===== src/rtl/avalon_sysctrl_capture_writer.sv =====
// Circular-buffer debug capture writer for the avalon_sysctrl 256x32 RAM (s1 port).
// Optional CAPTURE_TSTAMP_EN puts an 8-bit timestamp in writedata[31:24].
module avalon_sysctrl_capture_writer #(
  parameter int ADDR_W    = 8,
  parameter int DATA_W    = 32,
  parameter int POST_TRIG = 128
) (
  input  logic              clk,
  input  logic              reset_n,
  input  logic [31:0]       in_data,
  input  logic              in_valid,
  output logic              in_ready,
  input  logic              arm,
  input  logic              abort,
  input  logic              trig,
  output logic [ADDR_W-1:0] m_address,
  output logic [3:0]        m_byteenable,
  output logic              m_chipselect,
  output logic              m_write,
  output logic [DATA_W-1:0] m_writedata,
  output logic              m_clken,
  output logic [1:0]        st_state,
  output logic              st_wrap,
  output logic [ADDR_W-1:0] st_trig_addr,
  output logic [ADDR_W-1:0] st_last_addr
);

  typedef enum logic [1:0] {
    S_IDLE = 2'd0,
    S_PRE  = 2'd1,
    S_POST = 2'd2,
    S_DONE = 2'd3
  } state_t;

  localparam logic [ADDR_W-1:0] POST_N = ADDR_W'(POST_TRIG);

  state_t            state;
  logic [ADDR_W-1:0] wr_ptr;
  logic [ADDR_W-1:0] cnt;
  logic              trig_pend;
  logic              acc;
  logic              trig_beat;
  logic [DATA_W-1:0] wdata;

  assign acc      = in_valid & in_ready;
  assign st_state = state;
  // trig with no beat leaves a pending trigger for the next accepted beat
  assign trig_beat = ((state == S_PRE) & trig) | trig_pend;

`ifdef CAPTURE_TSTAMP_EN
  logic [7:0] tstamp;

  always_ff @(posedge clk) begin
    if (!reset_n) begin
      tstamp <= '0;
    end else if (arm) begin
      tstamp <= '0;
    end else begin
      tstamp <= tstamp + 8'd1;
    end
  end

  assign wdata = {tstamp, in_data[23:0]};
`else
  assign wdata = in_data;
`endif

  always_ff @(posedge clk) begin
    if (!reset_n) begin
      state        <= S_IDLE;
      wr_ptr       <= '0;
      cnt          <= '0;
      trig_pend    <= 1'b0;
      in_ready     <= 1'b0;
      m_clken      <= 1'b0;
      m_address    <= '0;
      m_byteenable <= '0;
      m_chipselect <= 1'b0;
      m_write      <= 1'b0;
      m_writedata  <= '0;
      st_wrap      <= 1'b0;
      st_trig_addr <= '0;
      st_last_addr <= '0;
    end else begin
      in_ready     <= 1'b1;
      m_clken      <= 1'b1;
      m_write      <= 1'b0;
      m_chipselect <= 1'b0;
      m_byteenable <= '0;
      if (abort) begin
        state <= S_IDLE;
      end else if (arm) begin
        state     <= S_PRE;
        wr_ptr    <= '0;
        st_wrap   <= 1'b0;
        trig_pend <= 1'b0;
      end else if (state == S_PRE || state == S_POST) begin
        if (state == S_PRE && trig && !acc) begin
          trig_pend <= 1'b1;
          state     <= S_POST;
        end
        if (acc) begin
          m_write      <= 1'b1;
          m_chipselect <= 1'b1;
          m_byteenable <= 4'hF;
          m_address    <= wr_ptr;
          m_writedata  <= wdata;
          st_last_addr <= wr_ptr;
          wr_ptr       <= wr_ptr + 1'b1;
          if (&wr_ptr) st_wrap <= 1'b1;
          if (trig_beat) begin
            trig_pend    <= 1'b0;
            st_trig_addr <= wr_ptr;
            cnt          <= POST_N;
            state        <= (POST_TRIG == 0) ? S_DONE : S_POST;
          end else if (state == S_POST) begin
            cnt <= cnt - 1'b1;
            if (cnt == ADDR_W'(1)) state <= S_DONE;
          end
        end
      end
    end
  end

endmodule


===== config.mk =====
export PLATFORM = asap7
export DESIGN_NAME = avalon_sysctrl_capture_writer
export DESIGN_NICKNAME = d
export VERILOG_FILES = /design/src/rtl/avalon_sysctrl_capture_writer.sv
export SDC_FILE = /design/constraint.sdc
export NUM_CORES = 1
export LEC_CHECK = 0
export ABC_AREA = 1
export BUFFER_PORTS_ARGS = -buffer_cell BUFx2_ASAP7_75t_R
export CORE_ASPECT_RATIO = 0.6
export CORE_UTILIZATION = 40
export CORNER = BC
export DETAILED_ROUTE_END_ITERATION = 8
export GPL_TIMING_DRIVEN = 1
export REMOVE_ABC_BUFFERS = 1
export SLEW_MARGIN = 20
export SYNTH_ARGS = -nofsm -noshare
export SYNTH_HDL_FRONTEND = slang
export SYNTH_SLANG_ARGS = --single-unit

===== constraint.sdc =====
# times in ps, capacitances in fF
create_clock -name clk -period 275 [get_ports clk]
set_input_delay 27.5 -clock clk [delete_from_list [all_inputs] [get_ports clk]]
set_output_delay 27.5 -clock clk [all_outputs]
set_load 0.5 [all_outputs]

Word-level counts from Yosys, hierarchy flattened
Index checks and enable logic that the tools add are counted.
{"block": "totals", "ff_bits": 74, "input_bits": 38, "out_inout_bits": 67, "elab_cells": 66}
{"block": "op_classes", "addsub": 2, "n_eq_ne": 3, "n_mux": 24, "bitwise": 7, "n_reduce_logical": 18}
{"operator": "8-bit two-way mux", "count": 5}
{"operator": "1-bit two-way mux", "count": 13}
{"operator": "2-bit two-way mux", "count": 5}
{"operator": "5-bit AND reduction", "count": 2}
{"operator": "8-bit by 1-bit adder with 8-bit output, second input constant", "count": 1}
{"operator": "8-bit by 1-bit == test with 1-bit output, second input constant", "count": 1}
{"operator": "4-bit AND reduction", "count": 2}
{"operator": "8-bit AND reduction", "count": 1}
{"operator": "2-bit nonzero test", "count": 4}
{"operator": "8-bit by 1-bit subtractor with 8-bit output, second input constant", "count": 1}
{"operator": "4-bit two-way mux", "count": 1}
{"operator": "1-bit inverter", "count": 4}
{"operator": "4-bit OR reduction", "count": 1}
{"operator": "3-bit AND reduction", "count": 1}
{"operator": "3-bit OR reduction", "count": 1}
{"operator": "1-bit AND", "count": 2}
{"operator": "2-bit by 1-bit == test with 1-bit output, second input constant", "count": 1}
{"operator": "2-bit == test, second input constant", "count": 1}
{"operator": "1-bit logical AND", "count": 2}
{"operator": "2-bit AND reduction", "count": 1}
{"operator": "2-bit OR reduction", "count": 1}
{"operator": "1-bit zero test", "count": 1}
{"operator": "1-bit logical OR", "count": 1}
{"operator": "1-bit bitwise OR", "count": 1}

Depth between registers and ports, before layout
Gate-level depths: netlist of run 1.
{"block": "depth", "ltp_word": 10, "mapped_depth": 9, "mapped_depth_nobuf": 9}

Worst setup path before layout of run 1
Ideal clock, no wire load.
{"block": "synth_path", "path_type": "flip-flop to flip-flop", "startpoint": "register state[0] (netlist: st_state[0])", "endpoint": "register cnt[3]", "setup_time_ps": 15.0, "arrival_ps": 183.8, "required_time_ps": 260.0, "path_slack_ps": 76.2, "path_stages_with_launch": 8, "path_buffers": 0, "period_less_slack_ps": 198.8, "path_cell_list": "DFFHQNx1 INVx5 NAND2x2 OAI21x1 OAI21x1 INVx4 AND2x2 OA21x2"}
{"block": "synth_via", "elab_chain_cells": 5, "elab_cells_between_ends": 8, "cone_classes": "eq/ne (2); mux (1); bitwise (2); reduce/logical (3)"}
{"element": "from (decl)", "line_no": "37", "rtl": "state_t state;"}
{"element": "from (signal assigned)", "line_no": "115", "rtl": "state <= (POST_TRIG == 0) ? S_DONE : S_POST;"}
{"element": "2-bit by 1-bit == test with 1-bit output", "line_no": "48, 97"}
{"element": "1-bit AND", "line_no": "48", "rtl": "assign trig_beat = ((state == S_PRE) & trig) | trig_pend;"}
{"element": "1-bit bitwise OR", "line_no": "48"}
{"element": "2-bit nonzero test (no source line)"}
{"element": "5-bit AND reduction (no source line)"}
{"element": "to (signal assigned)", "line_no": "117", "rtl": "cnt <= cnt - 1'b1;"}
{"element": "to (decl)", "line_no": "39", "rtl": "logic [ADDR_W-1:0] cnt;"}
Several ways; a longest one is shown, not always the timed one.
A chain may end at the register's enable or synchronous reset.

Final worst setup path of run 1
{"block": "layout_path", "startpoint": "register state[0] (netlist: st_state[0])", "endpoint": "register cnt[7]"}
Same word-level chain as after synthesis.

==> out/qor.txt, run 1 <==
Seq/Total Area, Yosys: 43.59%
Final non-filler cell total: 566
Crit path largest cell delay: 59 ps
Mapped Area: 46.83 um^2
Full die area: 165.8 um^2
CP Capture Type: flop
Gpl congestion: 0.5336
Via density: 6.216
Fin worst setup slack: 56.11 ps
Actual slew at the worst max-slew pin: 90.84 ps
Clock transition at path regs: 19 ps
Adder-Cell Fraction of Synth Area: 0%
Clk pwr share: 40.0%
CTS H-tree lvls: 3
Post-synthesis simple-gate area fraction: 13.73%
Post-CTS setup buffers: 0
Internal power: 0.0005642 W
Switch share: 23.75%
Worst R2R Setup Slack: 56 ps
Pwr Density: 12630 nW/um^2
ANT cells: 0
Max_cap viols: 0
Most frequent CP cell: OAI21x1
Ys Warns: 1
Number of clock buffers inserted by TritonCTS: 9
Critical path type: flop to flop
Final Slew Violations: 0
Routed wire per std cell: 1.701 um
Top Ports: 105
Leak: 40.27 nW
CP Depth: 8
Number of port buffers: 104
Register area: 20.41 um^2
Row count: 30
Clk sink count: 70
Hold Path Class: primary input to flop
Bufs and invs on worst path: 2
Root Driver: BUFx4
# resized after CTS: 0
DP Cell Count: 517
Seq cells post-synth: 70
Arr. time, crit path: 255 ps
DRT antenna net count: 0
Pin count of the biggest net entering global routing: 43
Status: finished, final reports clean
Initial Utilization: 41.50%
Clock Latency Late Sink: 47 ps
Slowest-stage cell, CP: DFFHQNx1
Placed cell areas: 54.34 um^2
TritonRoute pass-1 iters: 2
Critical path startpoint category: flop
VDD IR max: 3.862 mV
Comb power frac: 7.7%
Setup TNS: 0 ps
CP top delay family: compound AO/OA/AOI/OAI gates
Worst hold stages: 3
Netlist cell types: 28
HPWL after DPL: 713.7 um
Layout fillers: 623
Area grow syn2layout: 25.16%
Largest family of logic cells by synthesized area: compound AO/OA/AOI/OAI gates
Iter 0 DRT Violations: 65
Multi-input gate area: 20.37 um^2
Final Hold Fails: 0
Gate Count Post-Synth: 378
Routed vias: 3518
Final instance area: 58.61 um^2
Global-route wire length before repair: 1571 um
DRC violation count after routing: 0
Switching power: 0.0001758 W
Die W: 15.97 um
Nets@finish: 539
XOR/XNOR Fraction of Synth Area: 1.059%
Worst slew margin: 71.61%
Placement Setup Slack: 60.92 ps
Final setup viols: 0
Grt total ovfl: 0
CTS tree: built
Sequential Power Share: 52.4%
Share of cells above drive strength 1: 51.38%
CTS Hold Bufs: 32
Syn avg cell area: 0.1239 um^2
Final period util: 79.60%
Crit-path cells: INVx5 > NAND2x2 > OAI21x1 > OAI21x1 > NOR2x2 > INVx2 > NAND2x1 > AOI21x1
Min Clock Period, post-route: 218.9 ps
Clock Path Buffers: 2
Setup Skew: 3.738 ps
CP max FO: 10
Layout Utilization: 51.94%
Die H: 10.38 um
Fmax: 4.569 GHz
CP required: 311 ps
R2R cell count: 8
GRT Resource Usage Total: 7.307%
Unrepaired setup endpoints after global routing: no
Fraction of the mapped netlist area in compound gates: 28.70%
Core Footprint: 112.8 um^2
Vias in the first global route: 3571
Final wirelength: 963 um
==> metrics by stage <==
step           hold WS, ps  power (W)
2_1_floorplan        18.30  0.0004235
3_3_place_gp         35.24  0.0004490
3_5_place_dp         35.58  0.0004490
4_1_cts             0.4845  0.0007439
5_1_grt              2.174  0.0007562
6_report             2.008  0.0007400
==> cells in the final DEF, fill, tap and decap left out <==
cell,count
OR2x2,1
NOR3x1,1
OA21x2,86
AOI211x1,3
XNOR2x1,1
AND2x2,5
AND4x1,2
NAND3x1,2
AOI21x1,18
BUFx4,9
OR3x1,2
NAND2x1,19
INVx5,2
BUFx12,2
INVx6,1
INVx2,1
NAND2x2,3
AO21x1,14
AND3x1,6
DFFHQNx1,70
INVx1,77
NOR2x1,22
BUFx2,138
BUFx6f,3
BUFx3,2
OR4x1,2
BUFx4f,1
NOR2x2,2
XOR2x2,2
INVx4,1
INVx3,1
OAI21x1,7
==> synthesized netlist by cell type (all sizes together) <==
| master | count | area share, % |
|---|---|---|
| AND2 | 5 | 0.93 |
| AND3 | 6 | 1.1 |
| AND4 | 2 | 0.44 |
| AO21 | 14 | 2.6 |
| AOI21 | 18 | 4.5 |
| AOI211 | 3 | 1.1 |
| BUF | 30 | 5.2 |
| DFFHQN | 70 | 44 |
| INV | 80 | 7.7 |
| NAND2 | 22 | 4.5 |
| NAND3 | 2 | 0.68 |
| NOR2 | 24 | 4.7 |
| NOR3 | 1 | 0.34 |
| OA21 | 86 | 19 |
| OAI21 | 7 | 1.7 |
| OR2 | 1 | 0.19 |
| OR3 | 2 | 0.37 |
| OR4 | 2 | 0.44 |
| XNOR2 | 1 | 0.37 |
| XOR2 | 2 | 0.68 |
==> flip-flops by register name (all words and copies together) (netlist names) <==
name,cells
cnt,8
st_wrap,1
m_byteenable,1
wr_ptr,8
trig_pend,1
st_last_addr,8
m_clken,1
m_writedata,32
st_trig_addr,8
st_state,2
==> worst paths after layout <==
path | start | endpoint
worst max-delay path | st_state[0] | cnt[7]
worst max register to register | st_state[0] | cnt[7]
worst min register to register | st_wrap | st_wrap
worst min-delay path | abort | st_state[1]
==> per-layer routing <==
layer | wire (um) | GRT usage (%) | vias to the layer above | part of all wire, %
M1 | - | - | 1422 | -
M2 | 419 | 16.53 | 1836 | 44
M3 | 397 | 12.65 | 196 | 41
M4 | 91 | 3.667 | 64 | 9.4
M5 | 55 | 3.158 | 0 | 5.7
M6 | 0 | 0 | 0 | 0
M7 | 0 | 0 | - | 0
==> kinds of logic after synthesis <==
family	count (synthesis)
xor+xnor	3
flops	70
buf+inv	110
simple gates	67
compound gates	128
==> area by class of cell <==
class	count	area share (%)
Sequential cell	70	34.83
Multi-Input combinational cell	198	34.75
Inverter	80	6.169
Clock inverter	3	0.4975
Timing Repair Buffer	142	18.08
Clock buffer	13	2.687
Tap cell	60	2.985
==> worst register-to-register path: stages, from the launching register on <==
cell and delay, ps:
DFFHQNx1 59, INVx5 11, NAND2x2 9, OAI21x1 27, OAI21x1 51, NOR2x2 22, INVx2 11, NAND2x1 9
AOI21x1 9
==> power by group through the flow <==
stage                     sequential, W  combinational, W  clock, W
after global routing           0.000387         0.0000597  0.000309
after detailed placement       0.000402         0.0000469         0
final                          0.000387         0.0000568  0.000296
after floorplan                0.000402         0.0000215         0
after global placement         0.000402         0.0000469         0
after CTS                      0.000388         0.0000570  0.000299
No activity file was read; power rests on OpenSTA's default activity.
==> run 2, diff against run 1 <==
Clock period 275 ps to 210 ps, I/O delays scaled along.
==> run 2 against run 1 <==
- via count up 2.8%
- die area unchanged
- clock skew down 1.1 ps
- critical endpoint is now cnt[1]
- clock-buffer cell count up 1
- combinational power increased by 60%
- non-clock buffer count grew 41
- clock power grew 35%
- highest routed layer unchanged
- wire length increased by 2.0%
- total power increased by 35%
- global-route usage up 0.17 points
- largest power group unchanged
- final area rose by 5.3%
==> out/qor.txt, run 2 (synthesized netlist as in run 1, its figures left out) <==
Status: finished, final reports clean
CTS tree: built
Area grow syn2layout: 31.76%
Arr. time, crit path: 231 ps
Hold Path Class: primary input to flop
Share of cells above drive strength 1: 54.95%
Core Footprint: 112.8 um^2
Row count: 30
Crit Reg-Reg Startpoint: st_state[0]
CTS H-tree lvls: 3
CP required: 246 ps
GRT Resource Usage Total: 7.474%
Global-route wire length before repair: 1598 um
Worst r2r dst: cnt[1]
Layout fillers: 587
Final setup viols: 0
Top Ports: 105
Number of port buffers: 104
Pwr Density: 16160 nW/um^2
Clock transition at path regs: 17 ps
Routed wire per std cell: 1.620 um
Final Slew Violations: 0
Routed vias: 3617
Grt total ovfl: 0
CP max FO: 9
Worst R2R Setup Slack: 15 ps
ANT cells: 0
Final Hold Fails: 0
# resized after CTS: 0
Nets@finish: 580
Iter 0 DRT Violations: 47
Layout Utilization: 54.68%
CP Capture Type: flop
TritonRoute pass-1 iters: 2
Vias in the first global route: 3469
Clk sink count: 70
DRC violation count after routing: 0
Number of clock buffers inserted by TritonCTS: 9
Min-delay src: reset_n
Gpl congestion: 0.5386
Critical path startpoint category: flop
Actual slew at the worst max-slew pin: 80.10 ps
VDD IR max: 4.772 mV
DRT antenna net count: 0
Placement Setup Slack: 14.42 ps
Fin worst setup slack: 14.61 ps
Max_cap viols: 0
Worst hold stages: 2
DP Cell Count: 525
Most common cell after layout, fill and taps aside: BUFx2
Final non-filler cell total: 606
Commonest cells after routing, fill and taps aside: BUFx2 (171), OA21x2 (86), INVx1 (77)
Reg with most FFs: m_writedata
Root Driver: BUFx4
Die H: 10.38 um
Final period util: 93.04%
Pin count of the biggest net entering global routing: 34
Via density: 5.969
R2R cell count: 8
Die W: 15.97 um
Worst min-delay path endpoint: m_clken
Fmax: 5.118 GHz
Post-CTS setup buffers: 0
Critical path type: flop to flop
Final wirelength: 982 um
Leak: 42.59 nW
Unrepaired setup endpoints after global routing: no
Initial Utilization: 41.50%
Final hold slack: 3.048 ps
Full die area: 165.8 um^2
Clock Latency Late Sink: 46 ps
Min Clock Period, post-route: 195.4 ps
Clock Path Buffers: 2
Setup Skew: 2.683 ps
HPWL after DPL: 733.2 um
Max FFs per register: 32
Worst slew margin: 74.97%
-- run 2: changes by cell type in the layout (fill, tap and decap cells not counted) --
cell	previous run	this run
INVx6	1	0
BUFx2	138	171
BUFx12	2	3
BUFx3	2	11
INVx3	1	0
BUFx6f	3	2
-- run 2: critical path: stages (launching register included) --
cell,delay (ps)
DFFHQNx1,45
BUFx3,20
INVx5,7
NAND2x2,7
OAI21x1,16
OAI21x1,42
INVx4,15
AO21x1,20
AOI21x1,9
-- run 2: per-layer routing --
metal  wire (um)  track usage [%]  part of all wire [%]
M2           446            18.00                    45
M3           383            11.69                    39
M7             0                0                     0
M4            96            4.064                   9.8
M5            55            3.308                   5.6
M6             0                0                     0
-- run 2: metrics by stage --
step	total power [W]	cell area, um^2	TNS, ps
2_1_floorplan	0.0005546	44.40	-2771
3_3_place_gp	0.0005903	54.98	0
3_5_place_dp	0.0005902	54.98	0
4_1_cts	0.001004	61.70	0
5_1_grt	0.001020	61.70	0
6_report	0.0009970	61.70	0
-- run 2: area by class of cell --
cell class              instances  area (um^2)  area share [%]
flip-flops and latches         70        20.41           33.08
multi-input cells             198        20.37           33.01
repair buffers                183        13.65           22.12
inverters                      80        3.616           5.860
clock buffers                  14        1.808           2.930
well taps                      60        1.750           2.836
clock inverters                 1       0.1021          0.1654
-- run 2: repair_timing --
item / in CTS / in global routing
hold buffers: 66 / 0
endpoints found under the hold margin: 34 / 0
setup endpoints to repair: 0 / 0
-- run 2: how the worst max path moves through the flow --
stage / startpoint / end
6_report: st_state[0] / cnt[1]
5_1_grt: st_state[0] / cnt[7]
4_1_cts: st_state[0] / cnt[1]
3_5_place_dp: m_clken / st_wrap
3_3_place_gp: m_clken / st_wrap
2_1_floorplan: st_state[1] / st_last_addr[7]
-- run 2: report_power, final --
group | switching (W) | leakage [nW] | internal, W | total [W]
registers | 0.00000164 | 11.5 | 0.000506 | 0.000507
logic | 0.0000393 | 29.5 | 0.0000514 | 0.0000907
clock network | 0.000180 | 1.58 | 0.000219 | 0.000399
==> run 3, diff against run 2 <==
Settings changed: PLACE_DENSITY_LB_ADDON set to 0.3.
Clock period 210 ps to 220 ps, I/O delays scaled along.
==> run 3 against run 2 <==
- cell count decreased by 1.5%
- sequential share of layout area rose by 0.15 points
- first-iteration DRC count shrank 15%
- wire length decreased by 1.5%
- clock-buffer cell count is 1 higher
- die area did not move
- critical path depth is 3 lower
- non-clock buffer count fell by 9
- combinational power shrank 9.0%
- critical path type unchanged
- largest cell class unchanged
- highest routed layer unchanged
==> out/qor.txt, run 3 (synthesized netlist as in run 1, its figures left out) <==
Final instance area: 61.43 um^2
Global-route wire length before repair: 1539 um
Final Hold Fails: 0
Most common cell after layout, fill and taps aside: BUFx2
Fmax: 5.079 GHz
DRT antenna net count: 0
Core Footprint: 112.8 um^2
CTS tree: built
Clock transition at path regs: 17 ps
Full die area: 165.8 um^2
TritonRoute pass-1 iters: 3
Unrepaired setup endpoints after global routing: no
Number of port buffers: 104
Pwr Density: 16610 nW/um^2
Register area: 20.41 um^2
Crit path largest cell delay: 59 ps
Critical path type: flop to flop
Initial Utilization: 41.50%
Placed cell areas: 54.54 um^2
Slowest-stage cell, CP: DFFHQNx1
Min Clock Period, post-route: 196.9 ps
Final Slew Violations: 0
Multi-input gate area: 20.37 um^2
R2R cell count: 5
Worst hold stages: 3
Final period util: 89.49%
VDD IR max: 6.285 mV
Iter 0 DRT Violations: 40
Layout fillers: 562
Grt total ovfl: 0
Routed vias: 3597
Row count: 30
# resized after CTS: 0
Clk sink count: 70
Status: finished, final reports clean
CTS H-tree lvls: 3
HPWL after DPL: 705.7 um
Arr. time, crit path: 235 ps
Root Driver: BUFx4
Die H: 10.38 um
Hold Path Class: primary input to flop
ANT cells: 0
Total Power: 0.001020 W
Leak: 42.33 nW
Commonest cells after routing, fill and taps aside: BUFx2 (167), OA21x2 (86), INVx1 (77)
Max_cap viols: 0
Max FFs per register: 32
Top Ports: 105
Routed wire per std cell: 1.620 um
CP Capture Type: flop
Placement Setup Slack: 23.39 ps
Share of cells above drive strength 1: 54.19%
Worst slew margin: 74.64%
Die W: 15.97 um
DRC violation count after routing: 0
Post-CTS setup buffers: 0
Clock Path Buffers: 2
Nets@finish: 571
Clock Latency Late Sink: 46 ps
CP required: 258 ps
Setup TNS: 0 ps
Vias in the first global route: 3413
Pin count of the biggest net entering global routing: 43
Crit-path cells: XNOR2x1 > NOR2x2 > INVx1 > BUFx3 > OA21x2
Final setup viols: 0
GRT Resource Usage Total: 7.146%
Number of clock buffers inserted by TritonCTS: 9
Via density: 6.025
CP max FO: 16
Fin worst setup slack: 23.12 ps
Area grow syn2layout: 31.16%
Layout Utilization: 54.43%
Critical path startpoint category: flop
Gpl congestion: 0.5516
Final wirelength: 967 um
Setup Skew: 2.445 ps
Actual slew at the worst max-slew pin: 81.14 ps
Reg with most FFs: m_writedata
[run 3: changes by cell type in the layout (fill, tap and decap cells not counted), sizes merged]
| cell | delta |
|---|---|
| BUF | -8 |
| INV | -1 |
[run 3: layout make-up]
| type | instances | share of cell area, % |
|---|---|---|
| Clock buffer | 15 | 3.845 |
| Inverter | 80 | 5.887 |
| Multi-Input combinational cell | 198 | 33.16 |
| Sequential cell | 70 | 33.23 |
| Tap cell | 60 | 2.848 |
| Timing Repair Buffer | 174 | 21.03 |
[run 3: worst max-delay path, delay by kind of cell, from the launching register on]
family / cells / cell delay [ps]
compound gates: 1 / 20
buf+inv: 2 / 57
simple gates: 1 / 19
xor+xnor: 1 / 27
flops: 1 / 59
[run 3: worst paths after layout]
check	from	end	slack, ps
worst max-delay path	st_state[1]	m_writedata[6]	23
worst max register to register	st_state[1]	m_writedata[6]	23
worst min-delay path	in_data[19]	m_writedata[19]	2
worst min register to register	st_wrap	st_wrap	37
[run 3: metal layers]
layer | track usage, % | vias up | wire, um
M6 | 0 | 0 | 0
M3 | 11.80 | 198 | 413
M2 | 16.63 | 1843 | 407
M5 | 3.258 | 0 | 55
M1 | - | 1485 | -
M4 | 3.667 | 71 | 91
M7 | 0 | - | 0
[run 3: per-stage QoR]
stage / hold slack [ps] / instances
finish: 2.062 / 597
CTS: 0.01011 / 576
global route: 0.1218 / 597
global placement: 35.01 / 520
floorplan: 12.80 / 348
detailed placement: 36.03 / 520
[run 3: power by group]
group / internal, W / switching, W / leakage, nW
clock network: 0.000285 / 0.000168 / 2.10
logic: 0.0000464 / 0.0000361 / 28.7
registers: 0.000483 / 0.00000219 / 11.5
[run 3: repair_timing]
item,CTS,global route
hold buffers,41,21
endpoints found under the hold margin,35,21
endpoints found under the setup margin,0,0
